### config.mk
export PLATFORM = ihp-sg13g2
export DESIGN_NAME = pipeline_ifp_stage
export DESIGN_NICKNAME = d
export VERILOG_FILES = /design/src/rtl/pipeline_ifp_stage.sv
export SDC_FILE = /design/constraint.sdc
export NUM_CORES = 1
export LEC_CHECK = 0
export ABC_CLOCK_PERIOD_IN_PS = 4600
export BUFFER_PORTS_ARGS = -buffer_cell sg13g2_buf_2
export CAP_MARGIN = 10
export CORE_AREA = 20 20 199 202
export CTS_CLUSTER_DIAMETER = 100
export DETAILED_ROUTE_END_ITERATION = 16
export DIE_AREA = 0 0 219 222
export PLACE_DENSITY = 0.83
export SETUP_SLACK_MARGIN = 0.5
export SYNTH_ARGS = -nofsm -noshare
export SYNTH_HDL_FRONTEND = slang
export SYNTH_SLANG_ARGS = --single-unit
### constraint.sdc
create_clock -name clk -period 4.6 [get_ports clk]
set_clock_uncertainty 0.15 [all_clocks]
set_input_delay 0.23 -clock clk [delete_from_list [all_inputs] [get_ports clk]]
set_output_delay 0.23 -clock clk [all_outputs]
set_load 0.005 [all_outputs]
### src/rtl/pipeline_ifp_stage.sv
// Instruction-fetch-prepare stage: owns the fetch PC, decodes it to the ROM or DRAM channel,
// runs the DRAM request handshake, applies redirects and gates DRAM ready toward IFR.
module pipeline_ifp_stage #(
  parameter logic [63:0] RESET_PC  = 64'h0000_0000_0000_0000,
  parameter logic [63:0] ROM_BASE  = 64'h0000_0000_0000_0000,
  parameter logic [63:0] ROM_SIZE  = 64'h0000_0000_0000_1000,
  parameter logic [63:0] DRAM_BASE = 64'h0000_0000_8000_0000,
  parameter logic [63:0] DRAM_SIZE = 64'h0000_0000_1000_0000,
  parameter int          TIMEOUT   = 16
) (
  input  logic        clk,
  input  logic        reset,
  input  logic        stall,
  input  logic        redirect_valid,
  input  logic [63:0] redirect_pc,
  input  logic        dram_data_ready,
  output logic [63:0] pc_IFP,
  output logic        if_channel_sel,
  output logic [63:0] rom_addr,
  output logic        dram_req,
  output logic [63:0] dram_addr,
  output logic        fetch_ready,
  output logic        fetch_fault
);

  localparam int          CW        = (TIMEOUT < 2) ? 1 : $clog2(TIMEOUT + 1);
  localparam logic [31:0] TIMEOUT_U = TIMEOUT;

  typedef enum logic [1:0] {
    ST_RUN   = 2'd0,
    ST_WAIT  = 2'd1,
    ST_DRAIN = 2'd2
  } state_t;

  state_t          state_reg, state_next;
  logic [63:0]     pc_reg, pc_next;
  logic [63:0]     drain_addr_reg, drain_addr_next;
  logic            fault_reg, fault_next;
  logic [CW-1:0]   wait_cnt_reg, wait_cnt_next;

  logic            in_rom, in_dram, misaligned, addr_fault, fault_any, timeout_hit;
  logic [63:0]     pc_plus4;

  // Range checks written as offset < size so a region ending at 2^64 cannot overflow.
  assign in_rom      = (pc_reg >= ROM_BASE)  && ((pc_reg - ROM_BASE)  < ROM_SIZE);
  assign in_dram     = (pc_reg >= DRAM_BASE) && ((pc_reg - DRAM_BASE) < DRAM_SIZE);
  assign misaligned  = (pc_reg[1:0] != 2'b00);
  assign addr_fault  = misaligned || !(in_rom || in_dram);
  assign fault_any   = fault_reg || addr_fault;
  assign pc_plus4    = pc_reg + 64'd4;
  // wait_cnt counts cycles the current request has been up, including the issuing cycle.
  assign timeout_hit = ({{(32-CW){1'b0}}, wait_cnt_reg} + 32'd1) >= TIMEOUT_U;

  assign pc_IFP         = pc_reg;
  assign rom_addr       = pc_reg;
  assign if_channel_sel = in_dram;
  assign fetch_fault    = fault_any;
  assign fetch_ready    = dram_data_ready && (state_reg != ST_DRAIN) && !fault_any;

  always_comb begin
    dram_req  = 1'b0;
    dram_addr = 64'd0;
    case (state_reg)
      ST_RUN: begin
        if (in_dram && !fault_any) begin
          dram_req  = 1'b1;
          dram_addr = pc_reg;
        end
      end
      ST_WAIT: begin
        dram_req  = !fault_any;
        dram_addr = fault_any ? 64'd0 : pc_reg;
      end
      ST_DRAIN: begin
        // The abandoned request stays up until memory answers it.
        dram_req  = 1'b1;
        dram_addr = drain_addr_reg;
      end
      default: begin
        dram_req  = 1'b0;
        dram_addr = 64'd0;
      end
    endcase
  end

  always_comb begin
    state_next      = state_reg;
    pc_next         = pc_reg;
    drain_addr_next = drain_addr_reg;
    fault_next      = fault_reg;
    wait_cnt_next   = wait_cnt_reg;
    case (state_reg)
      ST_RUN: begin
        if (redirect_valid) begin
          pc_next       = redirect_pc;
          fault_next    = 1'b0;
          wait_cnt_next = '0;
        end else if (fault_any) begin
          fault_next = 1'b1;
        end else if (in_dram) begin
          if (dram_data_ready) begin
            if (!stall) pc_next = pc_plus4;
          end else if (timeout_hit) begin
            fault_next    = 1'b1;
            wait_cnt_next = '0;
          end else begin
            state_next    = ST_WAIT;
            wait_cnt_next = CW'(1);
          end
        end else if (!stall) begin
          pc_next = pc_plus4;
        end
      end
      ST_WAIT: begin
        if (redirect_valid) begin
          pc_next       = redirect_pc;
          fault_next    = 1'b0;
          wait_cnt_next = '0;
          if (!dram_data_ready) begin
            state_next      = ST_DRAIN;
            drain_addr_next = pc_reg;
          end else begin
            state_next = ST_RUN;
          end
        end else if (fault_any) begin
          fault_next    = 1'b1;
          wait_cnt_next = '0;
          state_next    = ST_RUN;
        end else if (dram_data_ready) begin
          if (!stall) begin
            pc_next       = pc_plus4;
            wait_cnt_next = '0;
            state_next    = ST_RUN;
          end
        end else if (timeout_hit) begin
          fault_next    = 1'b1;
          wait_cnt_next = '0;
          state_next    = ST_RUN;
        end else begin
          wait_cnt_next = wait_cnt_reg + CW'(1);
        end
      end
      ST_DRAIN: begin
        // A redirect here only retargets the PC; leaving still waits for the stale response.
        if (redirect_valid) begin
          pc_next       = redirect_pc;
          fault_next    = 1'b0;
          wait_cnt_next = '0;
        end
        if (dram_data_ready) state_next = ST_RUN;
      end
      default: begin
        state_next    = ST_RUN;
        wait_cnt_next = '0;
      end
    endcase
  end

  always_ff @(posedge clk or posedge reset) begin
    if (reset) begin
      state_reg      <= ST_RUN;
      pc_reg         <= RESET_PC;
      drain_addr_reg <= 64'd0;
      fault_reg      <= 1'b0;
      wait_cnt_reg   <= '0;
    end else begin
      state_reg      <= state_next;
      pc_reg         <= pc_next;
      drain_addr_reg <= drain_addr_next;
      fault_reg      <= fault_next;
      wait_cnt_reg   <= wait_cnt_next;
    end
  end

endmodule

Word-level counts from Yosys, hierarchy flattened
Index checks and enable logic that the tools add are counted.

Bits in registers: 136. Output and inout bits: 196.

Equal/unequal tests: 17. $lt $le $gt $ge: 4. Multiplexer cells: 48. Add/sub/neg operators: 4. Reduce and logical (&&, ||, !) cells: 17. Bitwise gates (word level): 1.

Operators by type and width (count): 64-bit 2-to-1 mux (10); 64-bit case mux with 3 select lines (2); 64-bit by 3-bit adder with 64-bit output (second input constant) (1); 64-bit by 32-bit greater-or-equal comparator with 1-bit output (second input constant) (1); 64-bit by 13-bit < comparator with 1-bit output (second input constant) (1); 64-bit by 29-bit < comparator with 1-bit output (second input constant) (1); 64-bit by 32-bit subtractor with 64-bit output (second input constant) (1); 5-bit 2-to-1 mux (10); 2-bit 2-to-1 mux (12); 2-bit inequality test (second input constant) (8); 5-bit case mux with 3 select lines (1); 3-bit inequality test (second input constant) (4); 1-bit 2-to-1 mux (10); 5-bit inequality test (second input constant) (2); 8-bit AND reduction (1); 5-bit by 1-bit adder with 6-bit output (second input constant) (1); 6-bit by 5-bit greater-or-equal comparator with 1-bit output (second input constant) (1); 1-bit case mux with 3 select lines (2); 2-bit case mux with 3 select lines (1); 3-bit AND reduction (2); 5-bit by 1-bit adder with 5-bit output (second input constant) (1); 5-bit AND reduction (1); 1-bit logical AND (4); 4-bit inequality test (second input constant) (1); other kinds (9) (12).

Logic depth before layout (Yosys ltp)
Gate-level depths: netlist of run 1.

Word-level depth: 11. Gate-level depth with buffers: 12.

Worst setup path after synthesis of run 1
No wires, ideal clock.

Kind: flip-flop to flip-flop. Start: reg pc_reg[15], in the netlist pc_IFP[15]. End: reg pc_reg[58], in the netlist pc_IFP[58]. Clock period less this slack: 1.799 ns. Arrival: 1.530 ns. Path slack: 2.801 ns. Buffers on the path: 3. Stages on the path, launching flop included: 11. Setup time: 0.119 ns. Cells stage by stage: dfrbpq_1 buf_16 nand4_1 nor4_2 and4_1 buf_8 buf_16 nand3_1 o21ai_1 a22oi_1 a21o_1.

Longest elaborated chain between the ends: 9. Elaborated cells between the ends (all ways): 21.

RTL lines: from (decl) (RTL line 36) `logic [63:0] pc_reg, pc_next;`; from (signal assigned) (RTL line 168) `pc_reg <= pc_next;`; 64-bit by 32-bit subtractor with 64-bit output (RTL line 46) `assign in_dram = (pc_reg >= DRAM_BASE) && ((pc_reg - DRAM_BASE) < DRAM_SIZE);`; 64-bit by 29-bit < comparator with 1-bit output (RTL line 46); 1-bit logical AND (RTL line 46); 1-bit logical OR (RTL line 48) `assign addr_fault = misaligned || !(in_rom || in_dram);`; 1-bit zero test (RTL line 48); 1-bit logical OR (RTL line 48); 1-bit logical OR (RTL line 49) `assign fault_any = fault_reg || addr_fault;`; 3-bit inequality test (no line); 4-bit AND reduction (no line).

Several ways; a longest one is shown, not always the timed one. The select of a mux whose other input is x is not followed. A chain may end at the register's enable or synchronous reset.

Worst setup path in the final report of run 1
Start: reg pc_reg[61], in the netlist pc_IFP[61]. End: out dram_addr[7].

Longest elaborated chain between the ends: 11. Elaborated cells between the ends (all ways): 14.

RTL lines: 64-bit by 32-bit subtractor with 64-bit output (RTL line 46); 64-bit by 29-bit < comparator with 1-bit output (RTL line 46); 1-bit logical AND (RTL line 46); 1-bit logical OR (RTL line 48); 1-bit zero test (RTL line 48); 1-bit logical OR (RTL line 48); 1-bit logical OR (RTL line 49); 1-bit zero test (RTL line 65) `if (in_dram && !fault_any) begin`; 1-bit logical AND (RTL line 65); 64-bit 2-to-1 mux (RTL line 65); 64-bit case mux with 3 select lines (*) (RTL line 63) `case (state_reg)`; to (decl) (RTL line 21) `output logic [63:0] dram_addr,`.

Mark *: on every way between the ends. The rest lies on a longest branch, timed or not.

==> out/metrics.yaml, run 1 <==
wl_metal4_mm: 4.719
outcome: "complete, but fails checks"
num_vias: 10539
ys_types: 32
endpoint_kind: "output port"
drc: 0
power_density_nw_per_um2: 172.2
violations: "fanout limit"
dr.pass1.iters: 5
yosys_register_bits: 135
rsz0062_at_grt: "no"
fin_setup_tns_ps: 0
clk_latency_ps: 380
port_buffers: 264
worstPathArrival_ps: 2590
grt_max_degree: 17
wl_metal2_mm: 23.97
diodes: 0
track_usage_pct: 13.60
cts_buffers: 49
grt_pass1_wl_mm: 75.61
io_pins: 265
syn_inst: 1198
place_area_um2: 18980
wl_per_cell_um: 33.92
topRoutingLayerUsed: "Metal5"
core_um2: 31720
p_leak_nw: 815.2
taps: 0
synth-seq-area-share_pct: 38.19
cts.sinks: 135
dp_hpwl_mm: 38.90
synth_top_area_share_pct: 38.19
avgSynthCellArea_um2: 14.46
start_kind: "flip-flop"
clk_pin_slew_worst_paths_ps: 30
initial_core_util_pct: 54.59
fp.dieH_um: 222
synthToLayoutAreaGrowth_pct: 22.72
report.final.slew_viol_count: 0
die_area_um2: 48620
wl_mm: 51.32
ys_warn_count: 1
cts_max_level: 5
layout.nets: 1577
cts_tree: "built"
vias_per_cell: 6.966
clk_path_buf_depth: 3
relSlewSlack_pct: 71.68
syn_nets: 1267
yosys-top-cells-area: "dfrbpq_1, mux2_1, buf_1, o21ai_1, and2_1"
hold_viol: 0
grt_antenna_before_repair: 0
min_period_ps: 2972
drtAntennaViolNets: 0
fmaxAchievable_mhz: 336.5
drv_fanout: 1
drtIter0Drc: 1052
setup_violations: 0
maxCapViolCount: 0
cp.required_ps: 4220
yosysMostFrequentCell: "buf_1"
place_congestion: 0.5841
timing.final.ws_setup_ps: 1628
post-route-period-util_pct: 64.60
vdd_drop_max_mv: 3.966
synth_top_flop_cell: "dfrbpq_1"
cts_setup_buffers: 0
wl_metal3_mm: 22.44
first_global_vias: 10008
final_area_um2: 21250
gr-total-overflow: 0
syn_area_um2: 17320
worst_slew_pin_slew_ps: 710.0
die_width_um: 219
pre_cts_ws_ps: 2070
drive_gt1_share_pct: 21.02
synth_top_area_cell: "dfrbpq_1"
rows: 47
root_buffer: "buf_8"
hold_path_class: "input port to flip-flop"
synth_common_cells: "buf_1, dfrbpq_1, o21ai_1"
crit_fanout: 8
critical_path_class: "flip-flop to output port"
## critical path, stage by stage, from the launching register on
cell	delay (ps)
dfrbpq_1	250
nor4_1	360
and4_1	250
nand4_1	270
inv_1	280
nand2_1	100
a21oi_1	230
buf_1	240
a21o_1	160
buf_2	90
## worst paths after layout
check | cells past startpoint | slack (ps) | startpoint | endpoint
min in group asynchronous | 2 | 120 | reset | drain_addr_reg[13]$_DFFE_PP0P_
worst min register to register | 2 | 160 | wait_cnt_reg[3]$_DFFE_PP0P_ | wait_cnt_reg[3]$_DFFE_PP0P_
worst max-delay path | 9 | 1630 | pc_IFP[61]$_DFFE_PP0P_ | dram_addr[7]
max in group asynchronous | 6 | 3150 | reset | drain_addr_reg[31]$_DFFE_PP0P_
worst min-delay path | 4 | 10 | redirect_pc[20] | pc_IFP[20]$_DFFE_PP0P_
worst max register to register | 10 | 1930 | pc_IFP[61]$_DFFE_PP0P_ | pc_IFP[21]$_DFFE_PP0P_
## metal layers
metal	track usage [%]	up-vias
Metal1	-	4864
Metal5	0.06417	-
Metal2	33.72	4934
Metal4	1.418	31
Metal3	20.90	710
## cells by family after synthesis
family	after synthesis	synth area share (%)
AOI/OAI and AO/OA	245	14.33
xor gates and xnor gates	18	1.509
buffers and inverters	264	12.62
DFF	135	38.19
muxes	84	8.801
and+or+nand+nor	452	24.55
## cell usage in the layout (no fill, tap or decap), types with 45 or more instances in the layout
master,n
buf_2,264
nand3_1,46
buf_1,156
a21oi_1,62
dfrbpq_1,135
mux2_1,84
a22oi_1,53
nand2_1,76
dlygate4sd3_1,45
inv_1,65
nor2_1,50
nor3_1,47
and2_1,67
o21ai_1,92
## per-stage QoR
step / std cells / utilization [%] / hold WS [ps] / total power (W)
after global routing: 1513 / 67.00 / 0.2379 / 0.003755
after global placement: 1412 / 59.82 / 150.6 / 0.002127
after floorplan: 1198 / - / 123.9 / 0.001982
after CTS: 1510 / 66.84 / 0.8714 / 0.003643
after detailed placement: 1412 / 59.82 / 146.1 / 0.002140
final: 1513 / 67.00 / 14.06 / 0.003661
## repair_timing
action                    4_1_cts  5_1_grt
resized for setup               0        0
hold buffers                   42        3
hold endpoints to repair       42        3
## cell type report
class                   instances  area (um^2)
repair buffers                465         4262
multi-input cells             799         8520
clock inverters                 7        38.10
inverters                      58        315.7
fillers                      1525        10470
flip-flops and latches        135         6613
clock buffers                  49         1504
## where the power goes
part / internal [W] / switching [W]
clock network: 0.00103 / 0.000456
logic: 0.000190 / 0.000247
registers: 0.00166 / 0.0000696
Power figures use the tool's default switching activity.
==> inputs of run 2 (changes only) <==
--- a/config.mk
+++ b/config.mk
@@ -5,7 +5,7 @@
 export SDC_FILE = /design/constraint.sdc
 export NUM_CORES = 1
 export LEC_CHECK = 0
-export ABC_CLOCK_PERIOD_IN_PS = 4600
+export ABC_CLOCK_PERIOD_IN_PS = 2760
 export BUFFER_PORTS_ARGS = -buffer_cell sg13g2_buf_2
 export CAP_MARGIN = 10
 export CORE_AREA = 20 20 199 202
==> constraint.sdc (replaced) <==
create_clock -name clk -period 2.76 [get_ports clk]
set_clock_uncertainty 0.15 [all_clocks]
set_input_delay 0.138 -clock clk [delete_from_list [all_inputs] [get_ports clk]]
set_output_delay 0.138 -clock clk [all_outputs]
set_load 0.005 [all_outputs]
==> run 2 against run 1 <==
Net effect:
- the run still ends with fanout limit unresolved
- die area is the same
- largest cell class unchanged
- critical path type is now flip-flop to flip-flop
- first-iteration DRC count grew 25%
- largest power group unchanged
- worst setup slack lost 1100 ps
==> out/metrics.yaml, run 2 (synthesis gave the netlist of run 1 again) <==
outcome: "complete, but fails checks"
violations: "fanout limit"
grt_pass1_wl_mm: 77.31  # +2.3%
drv_fanout: 1  # unchanged
vias_per_cell: 6.992  # +0.38%
final_cell_mix: "buf_2, buf_1, dfrbpq_1"
hold_start: "fault_reg$_DFFE_PP0P_"
hold_ws_ps: 160.3  # +146.2 ps
first_global_vias: 10277  # +2.7%
root_buffer: "buf_8"
ff2ff_path_depth: 9  # -1
post-route-period-util_pct: 81.92
rsz0062_at_grt: "no"
dr.pass1.iters: 5  # unchanged
core_um2: 31720  # unchanged
slowest_stage: "and4_1"
clk_pin_slew_worst_paths_ps: 30  # about the same
critical_path_class: "flip-flop to flip-flop"
wl_per_cell_um: 34.12  # +0.59%
report.final.slew_viol_count: 0  # unchanged
worstPathCellList: "buf_1 > nand4_1 > nor4_2 > buf_1 > and4_1 > nand4_1 > xnor2_1 > a21oi_1 > o21ai_1"
track_usage_pct: 13.93  # +0.33 points
p_leak_nw: 786.1  # -3.6%
cts_max_level: 5  # unchanged
layout_commonest_cell: "buf_2"
num_vias: 10971  # +4.1%
drtAntennaViolNets: 0  # unchanged
final_area_um2: 22140  # +4.2%
hold_path_class: "flip-flop to flip-flop"
endpoint_kind: "flip-flop"
port_buffers: 264  # unchanged
hold_viol: 0  # unchanged
whs_endpoint: "fault_reg$_DFFE_PP0P_"
ff_latch_area_um2: 6628  # +0.22%
worstPathArrival_ps: 2340  # -250 ps
die_width_um: 219  # unchanged
setup_violations: 0  # unchanged
taps: 0  # unchanged
power_density_nw_per_um2: 277.7  # +61%
crit_fanout: 7  # -1
cts_tree: "built"
min_period_ps: 2261
start_kind: "flip-flop"
grt_max_degree: 17  # unchanged
vdd_drop_max_mv: 12.59  # +220%
die_area_um2: 48620  # unchanged
drc: 0  # unchanged
r2r-start: "pc_IFP[16]$_DFFE_PP0P_"
hold_depth: 2  # -2
r2r_end: "pc_IFP[45]$_DFFE_PP0P_"
fmaxAchievable_mhz: 442.3
cts_buffers: 49  # unchanged
maxCapViolCount: 0  # unchanged
cts.sinks: 135  # unchanged
fin_setup_tns_ps: 0  # unchanged
wl_mm: 53.54  # +4.3%
relSlewSlack_pct: 80.96  # +9.3 points
critPathMaxStageDelay_ps: 280  # -80 ps
clk_latency_ps: 390  # about the same
gr-total-overflow: 0  # unchanged
place_congestion: 0.5708  # -2.3%
drtIter0Drc: 1318  # +25%
rows: 47  # unchanged
multiInputGateArea_um2: 8631  # +1.3%
fill_cells: 1406  # -7.8%
place_area_um2: 19060  # +0.44%
drive_gt1_share_pct: 23.45  # +2.4 points
fp.dieH_um: 222  # unchanged
clk_path_buf_depth: 3  # unchanged
reg2reg_setup_slack_ps: 500  # -1430 ps
diodes: 0  # unchanged
dp_hpwl_mm: 38.34  # -1.4%
cp.required_ps: 2840  # -1380 ps
io_pins: 265  # unchanged
synthToLayoutAreaGrowth_pct: 27.84
worst_slew_pin_slew_ps: 477.5  # -232.5 ps
grt_antenna_before_repair: 0  # unchanged
initial_core_util_pct: 54.59  # unchanged
layout.nets: 1633  # +3.6%
## run 2: changes by cell type in the layout (fill, tap and decap cells not counted), sizes merged
cell         change
buf             +33
dlygate4sd3     +23
## run 2: worst max-delay path: cells and delay by family (launching register included)
kind | cells | cell delay (ps)
simple gates | 4 | 1000
buf+inv | 2 | 410
flops | 1 | 240
compound gates | 2 | 210
xor+xnor | 1 | 120
## run 2: through the flow
step / total power [W] / cells / util, % / worst slack (ps)
after CTS: 0.006088 / 1550 / 68.91 / 513.5
after floorplan: 0.003292 / 1198 / - / 960.9
after global routing: 0.006322 / 1569 / 69.79 / 430.2
after global placement: 0.003550 / 1420 / 60.08 / 397.8
after detailed placement: 0.003569 / 1420 / 60.08 / 356.4
final: 0.006148 / 1569 / 69.79 / 499.1
## run 2: per-layer routing
metal	global-route usage, %	wire [um]	part of all wire (%)	vias up
Metal3	21.24	23000	43	908
Metal1	-	-	-	4963
Metal4	2.053	5963	11	63
Metal5	0	225	0.42	-
Metal2	34.23	24350	45	5037
## run 2: where the power goes
group / switching [W] / total (W) / internal (W)
logic: 0.000421 / 0.000765 / 0.000344
clock network: 0.000750 / 0.00248 / 0.00173
registers: 0.000132 / 0.00291 / 0.00278
total: 0.00130 / 0.00615 / 0.00484
## run 2: repair_timing
item,in CTS,in global routing
setup buffers,6,19
resized for setup,12,28
pin swaps,3,11
hold buffers,68,0
hold endpoints to repair,67,0
setup endpoints to repair,66,74
## run 2: area by class of cell
class	count	area share [%]
clock buffer	49	6.794
clock inverter	7	0.1721
inverter	58	1.434
multi-input combinational	799	38.99
sequential	135	29.94
timing repair buffer	521	22.68
## run 2: worst max path at each step
stage,from,endpoint
after floorplan,pc_IFP[15]$_DFFE_PP0P_,pc_IFP[58]$_DFFE_PP0P_
after CTS,pc_IFP[55]$_DFFE_PP0P_,pc_IFP[13]$_DFFE_PP0P_
after global placement,pc_IFP[41]$_DFFE_PP0P_,pc_IFP[19]$_DFFE_PP0P_
after detailed placement,pc_IFP[61]$_DFFE_PP0P_,pc_IFP[19]$_DFFE_PP0P_
after global routing,pc_IFP[45]$_DFFE_PP0P_,dram_addr[9]
final,pc_IFP[16]$_DFFE_PP0P_,pc_IFP[45]$_DFFE_PP0P_
==> inputs of run 3 (changes only) <==
--- a/config.mk
+++ b/config.mk
@@ -5,7 +5,7 @@
 export SDC_FILE = /design/constraint.sdc
 export NUM_CORES = 1
 export LEC_CHECK = 0
-export ABC_CLOCK_PERIOD_IN_PS = 2760
+export ABC_CLOCK_PERIOD_IN_PS = 2110
 export BUFFER_PORTS_ARGS = -buffer_cell sg13g2_buf_2
 export CAP_MARGIN = 10
 export CORE_AREA = 20 20 199 202
==> constraint.sdc (replaced) <==
create_clock -name clk -period 2.11 [get_ports clk]
set_clock_uncertainty 0.15 [all_clocks]
set_input_delay 0.1055 -clock clk [delete_from_list [all_inputs] [get_ports clk]]
set_output_delay 0.1055 -clock clk [all_outputs]
set_load 0.005 [all_outputs]
==> run 3 against run 2 <==
Net effect:
- the flow finishes with violations (fanout limit, setup timing)
- critical path depth is 1 higher
- via count is 22% higher
- design area increased by 14%
- die area stayed put
- clock-buffer cell count increased by 1
- flip-flop and latch count unchanged
- final cell count increased by 10%
- wire length increased by 35%
==> out/metrics.yaml, run 3 (synthesis gave the netlist of run 1 again) <==
outcome: "complete, but fails checks"
violations: "fanout limit, setup timing"
drv_fanout: 1  # unchanged
drtIter0Drc: 1920  # +46%
grt-busiest-layer: "Metal2"
critPathMaxStageDelay_ps: 250  # -30 ps
taps: 0  # unchanged
fp.dieH_um: 222  # unchanged
worstPathCellList: "nor4_2 > and4_1 > buf_1 > and3_2 > buf_8 > buf_8 > nand3_1 > buf_4 > nor3_2 > buf_2"
drive_gt1_share_pct: 33.10  # +9.6 points
synthToLayoutAreaGrowth_pct: 46.33
hold_path_class: "input port to flip-flop"
gr-total-overflow: 0  # unchanged
start_kind: "flip-flop"
layout_commonest_cell: "buf_2"
grt_util_metal4_pct: 4.447  # +2.4 points
rsz0062_at_grt: "yes"
slowest_stage: "nor4_2"
die_width_um: 219  # unchanged
vdd_drop_max_mv: 8.156  # -35%
post-route-period-util_pct: 104.1
wl_per_cell_um: 41.92  # +23%
first_global_vias: 11714  # +14%
rows: 47  # unchanged
report.final.slew_viol_count: 0  # unchanged
layout.nets: 1791  # +9.7%
cts_tree: "built"
die_area_um2: 48620  # unchanged
cts_buffers: 49  # unchanged
worstPathArrival_ps: 1940  # -400 ps
power_density_nw_per_um2: 333.0  # +20%
final_cell_mix: "buf_2, buf_1, dfrbpq_1"
grt_pass1_wl_mm: 90.77  # +17%
grt_max_degree: 17  # unchanged
io_pins: 265  # unchanged
dp_hpwl_mm: 39.77  # +3.7%
wl_mm: 72.43  # +35%
diodes: 0  # unchanged
clk_path_buf_depth: 3  # unchanged
grt_use_metal3_pct: 24.28  # +3.0 points
critical_path_class: "flip-flop to output port"
cpLargestDelayFamily: "simple AND/OR/NAND/NOR gates"
setup_violations: 38  # +38
path_buf_inv: 5  # +3
pre_cts_ws_ps: 153.0  # -203.4 ps
maxCapViolCount: 0  # unchanged
initial_core_util_pct: 54.59  # unchanged
grt_antenna_before_repair: 0  # unchanged
drtAntennaViolNets: 0  # unchanged
gr-usage-metal2_pct: 39.30  # +5.1 points
timing.final.ws_setup_ps: -85.68  # -584.8 ps
p_leak_nw: 699.9  # -11%
clk_latency_ps: 380  # about the same
track_usage_pct: 16.46  # +2.5 points
drc: 0  # unchanged
cp.required_ps: 1850  # -990 ps
endpoint_kind: "output port"
worst_slew_pin_slew_ps: 353.4  # -124.1 ps
final_area_um2: 25340  # +14%
relSlewSlack_pct: 85.90  # +4.9 points
clk_pin_slew_worst_paths_ps: 30  # about the same
cts_max_level: 5  # unchanged
vias_per_cell: 7.771  # +11%
num_vias: 13429  # +22%
crit_top_cell: "buf_8"
cts.sinks: 135  # unchanged
core_um2: 31720  # unchanged
crit_fanout: 3  # -4
place_congestion: 0.5953  # +4.3%
hold_viol: 0  # unchanged
root_buffer: "buf_8"
fmaxAchievable_mhz: 455.4
dr.pass1.iters: 5  # unchanged
min_period_ps: 2196
place_area_um2: 19620  # +3.0%
port_buffers: 264  # unchanged
run 3: through the flow:
stage | total power [W] | util, % | TNS [ps] | hold WS [ps] | cells
4_1_cts | 0.008104 | 75.45 | 0 | 45.43 | 1684
2_1_floorplan | 0.004339 | - | 0 | 51.07 | 1198
3_5_place_dp | 0.004718 | 61.86 | 0 | 125.0 | 1474
5_1_grt | 0.008600 | 79.88 | -4813 | 84.47 | 1728
3_3_place_gp | 0.004689 | 61.86 | 0 | 121.9 | 1474
6_report | 0.008438 | 79.88 | -1151 | 94.24 | 1728
run 3: where the power goes:
part	switching, W	internal (W)
logic	0.000782	0.000574
clock network	0.00105	0.00226
registers	0.000134	0.00364
run 3: area by class of cell:
| type | count | area, um^2 |
|---|---|---|
| Inverter | 58 | 323.0 |
| Sequential cell | 135 | 6648 |
| Clock inverter | 7 | 38.10 |
| Clock buffer | 50 | 1511 |
| Multi-Input combinational cell | 799 | 9106 |
| Timing Repair Buffer | 679 | 7715 |
| Fill cell | 997 | 6381 |
run 3: path summary, 6_finish.rpt:
| path | startpoint | end | slack, ps | depth (start not counted) |
|---|---|---|---|---|
| min in group asynchronous | reset | drain_addr_reg[21]$_DFFE_PP0P_ | 230 | 3 |
| worst max-delay path | pc_IFP[44]$_DFFE_PP0P_ | fetch_ready | -90 | 10 |
| worst max register to register | pc_IFP[44]$_DFFE_PP0P_ | pc_IFP[43]$_DFFE_PP0P_ | -80 | 13 |
| max in group asynchronous | reset | drain_addr_reg[59]$_DFFE_PP0P_ | 990 | 5 |
| worst min register to register | drain_addr_reg[3]$_DFFE_PP0P_ | drain_addr_reg[3]$_DFFE_PP0P_ | 160 | 1 |
| worst min-delay path | redirect_valid | pc_IFP[54]$_DFFE_PP0P_ | 90 | 6 |
run 3: repair_timing:
action	in CTS	in global routing
pin swaps	65	72
hold endpoints to repair	68	0
setup buffers	84	44
hold buffers	69	0
resized for setup	151	149
endpoints found under the setup margin	168	171
run 3: worst register-to-register path, delay by kind of cell (launching register included):
kind            cells  stage delay (ps)
flops               1              190
compound gates      2              220
buf+inv             7              730
simple gates        4              790
run 3: per-layer routing:
metal / wire length, um / vias up / part of all wire [%]
Metal5: 1327 / - / 1.8
Metal1: - / 5292 / -
Metal2: 28130 / 6027 / 39
Metal3: 28870 / 1872 / 40
Metal4: 14100 / 238 / 19
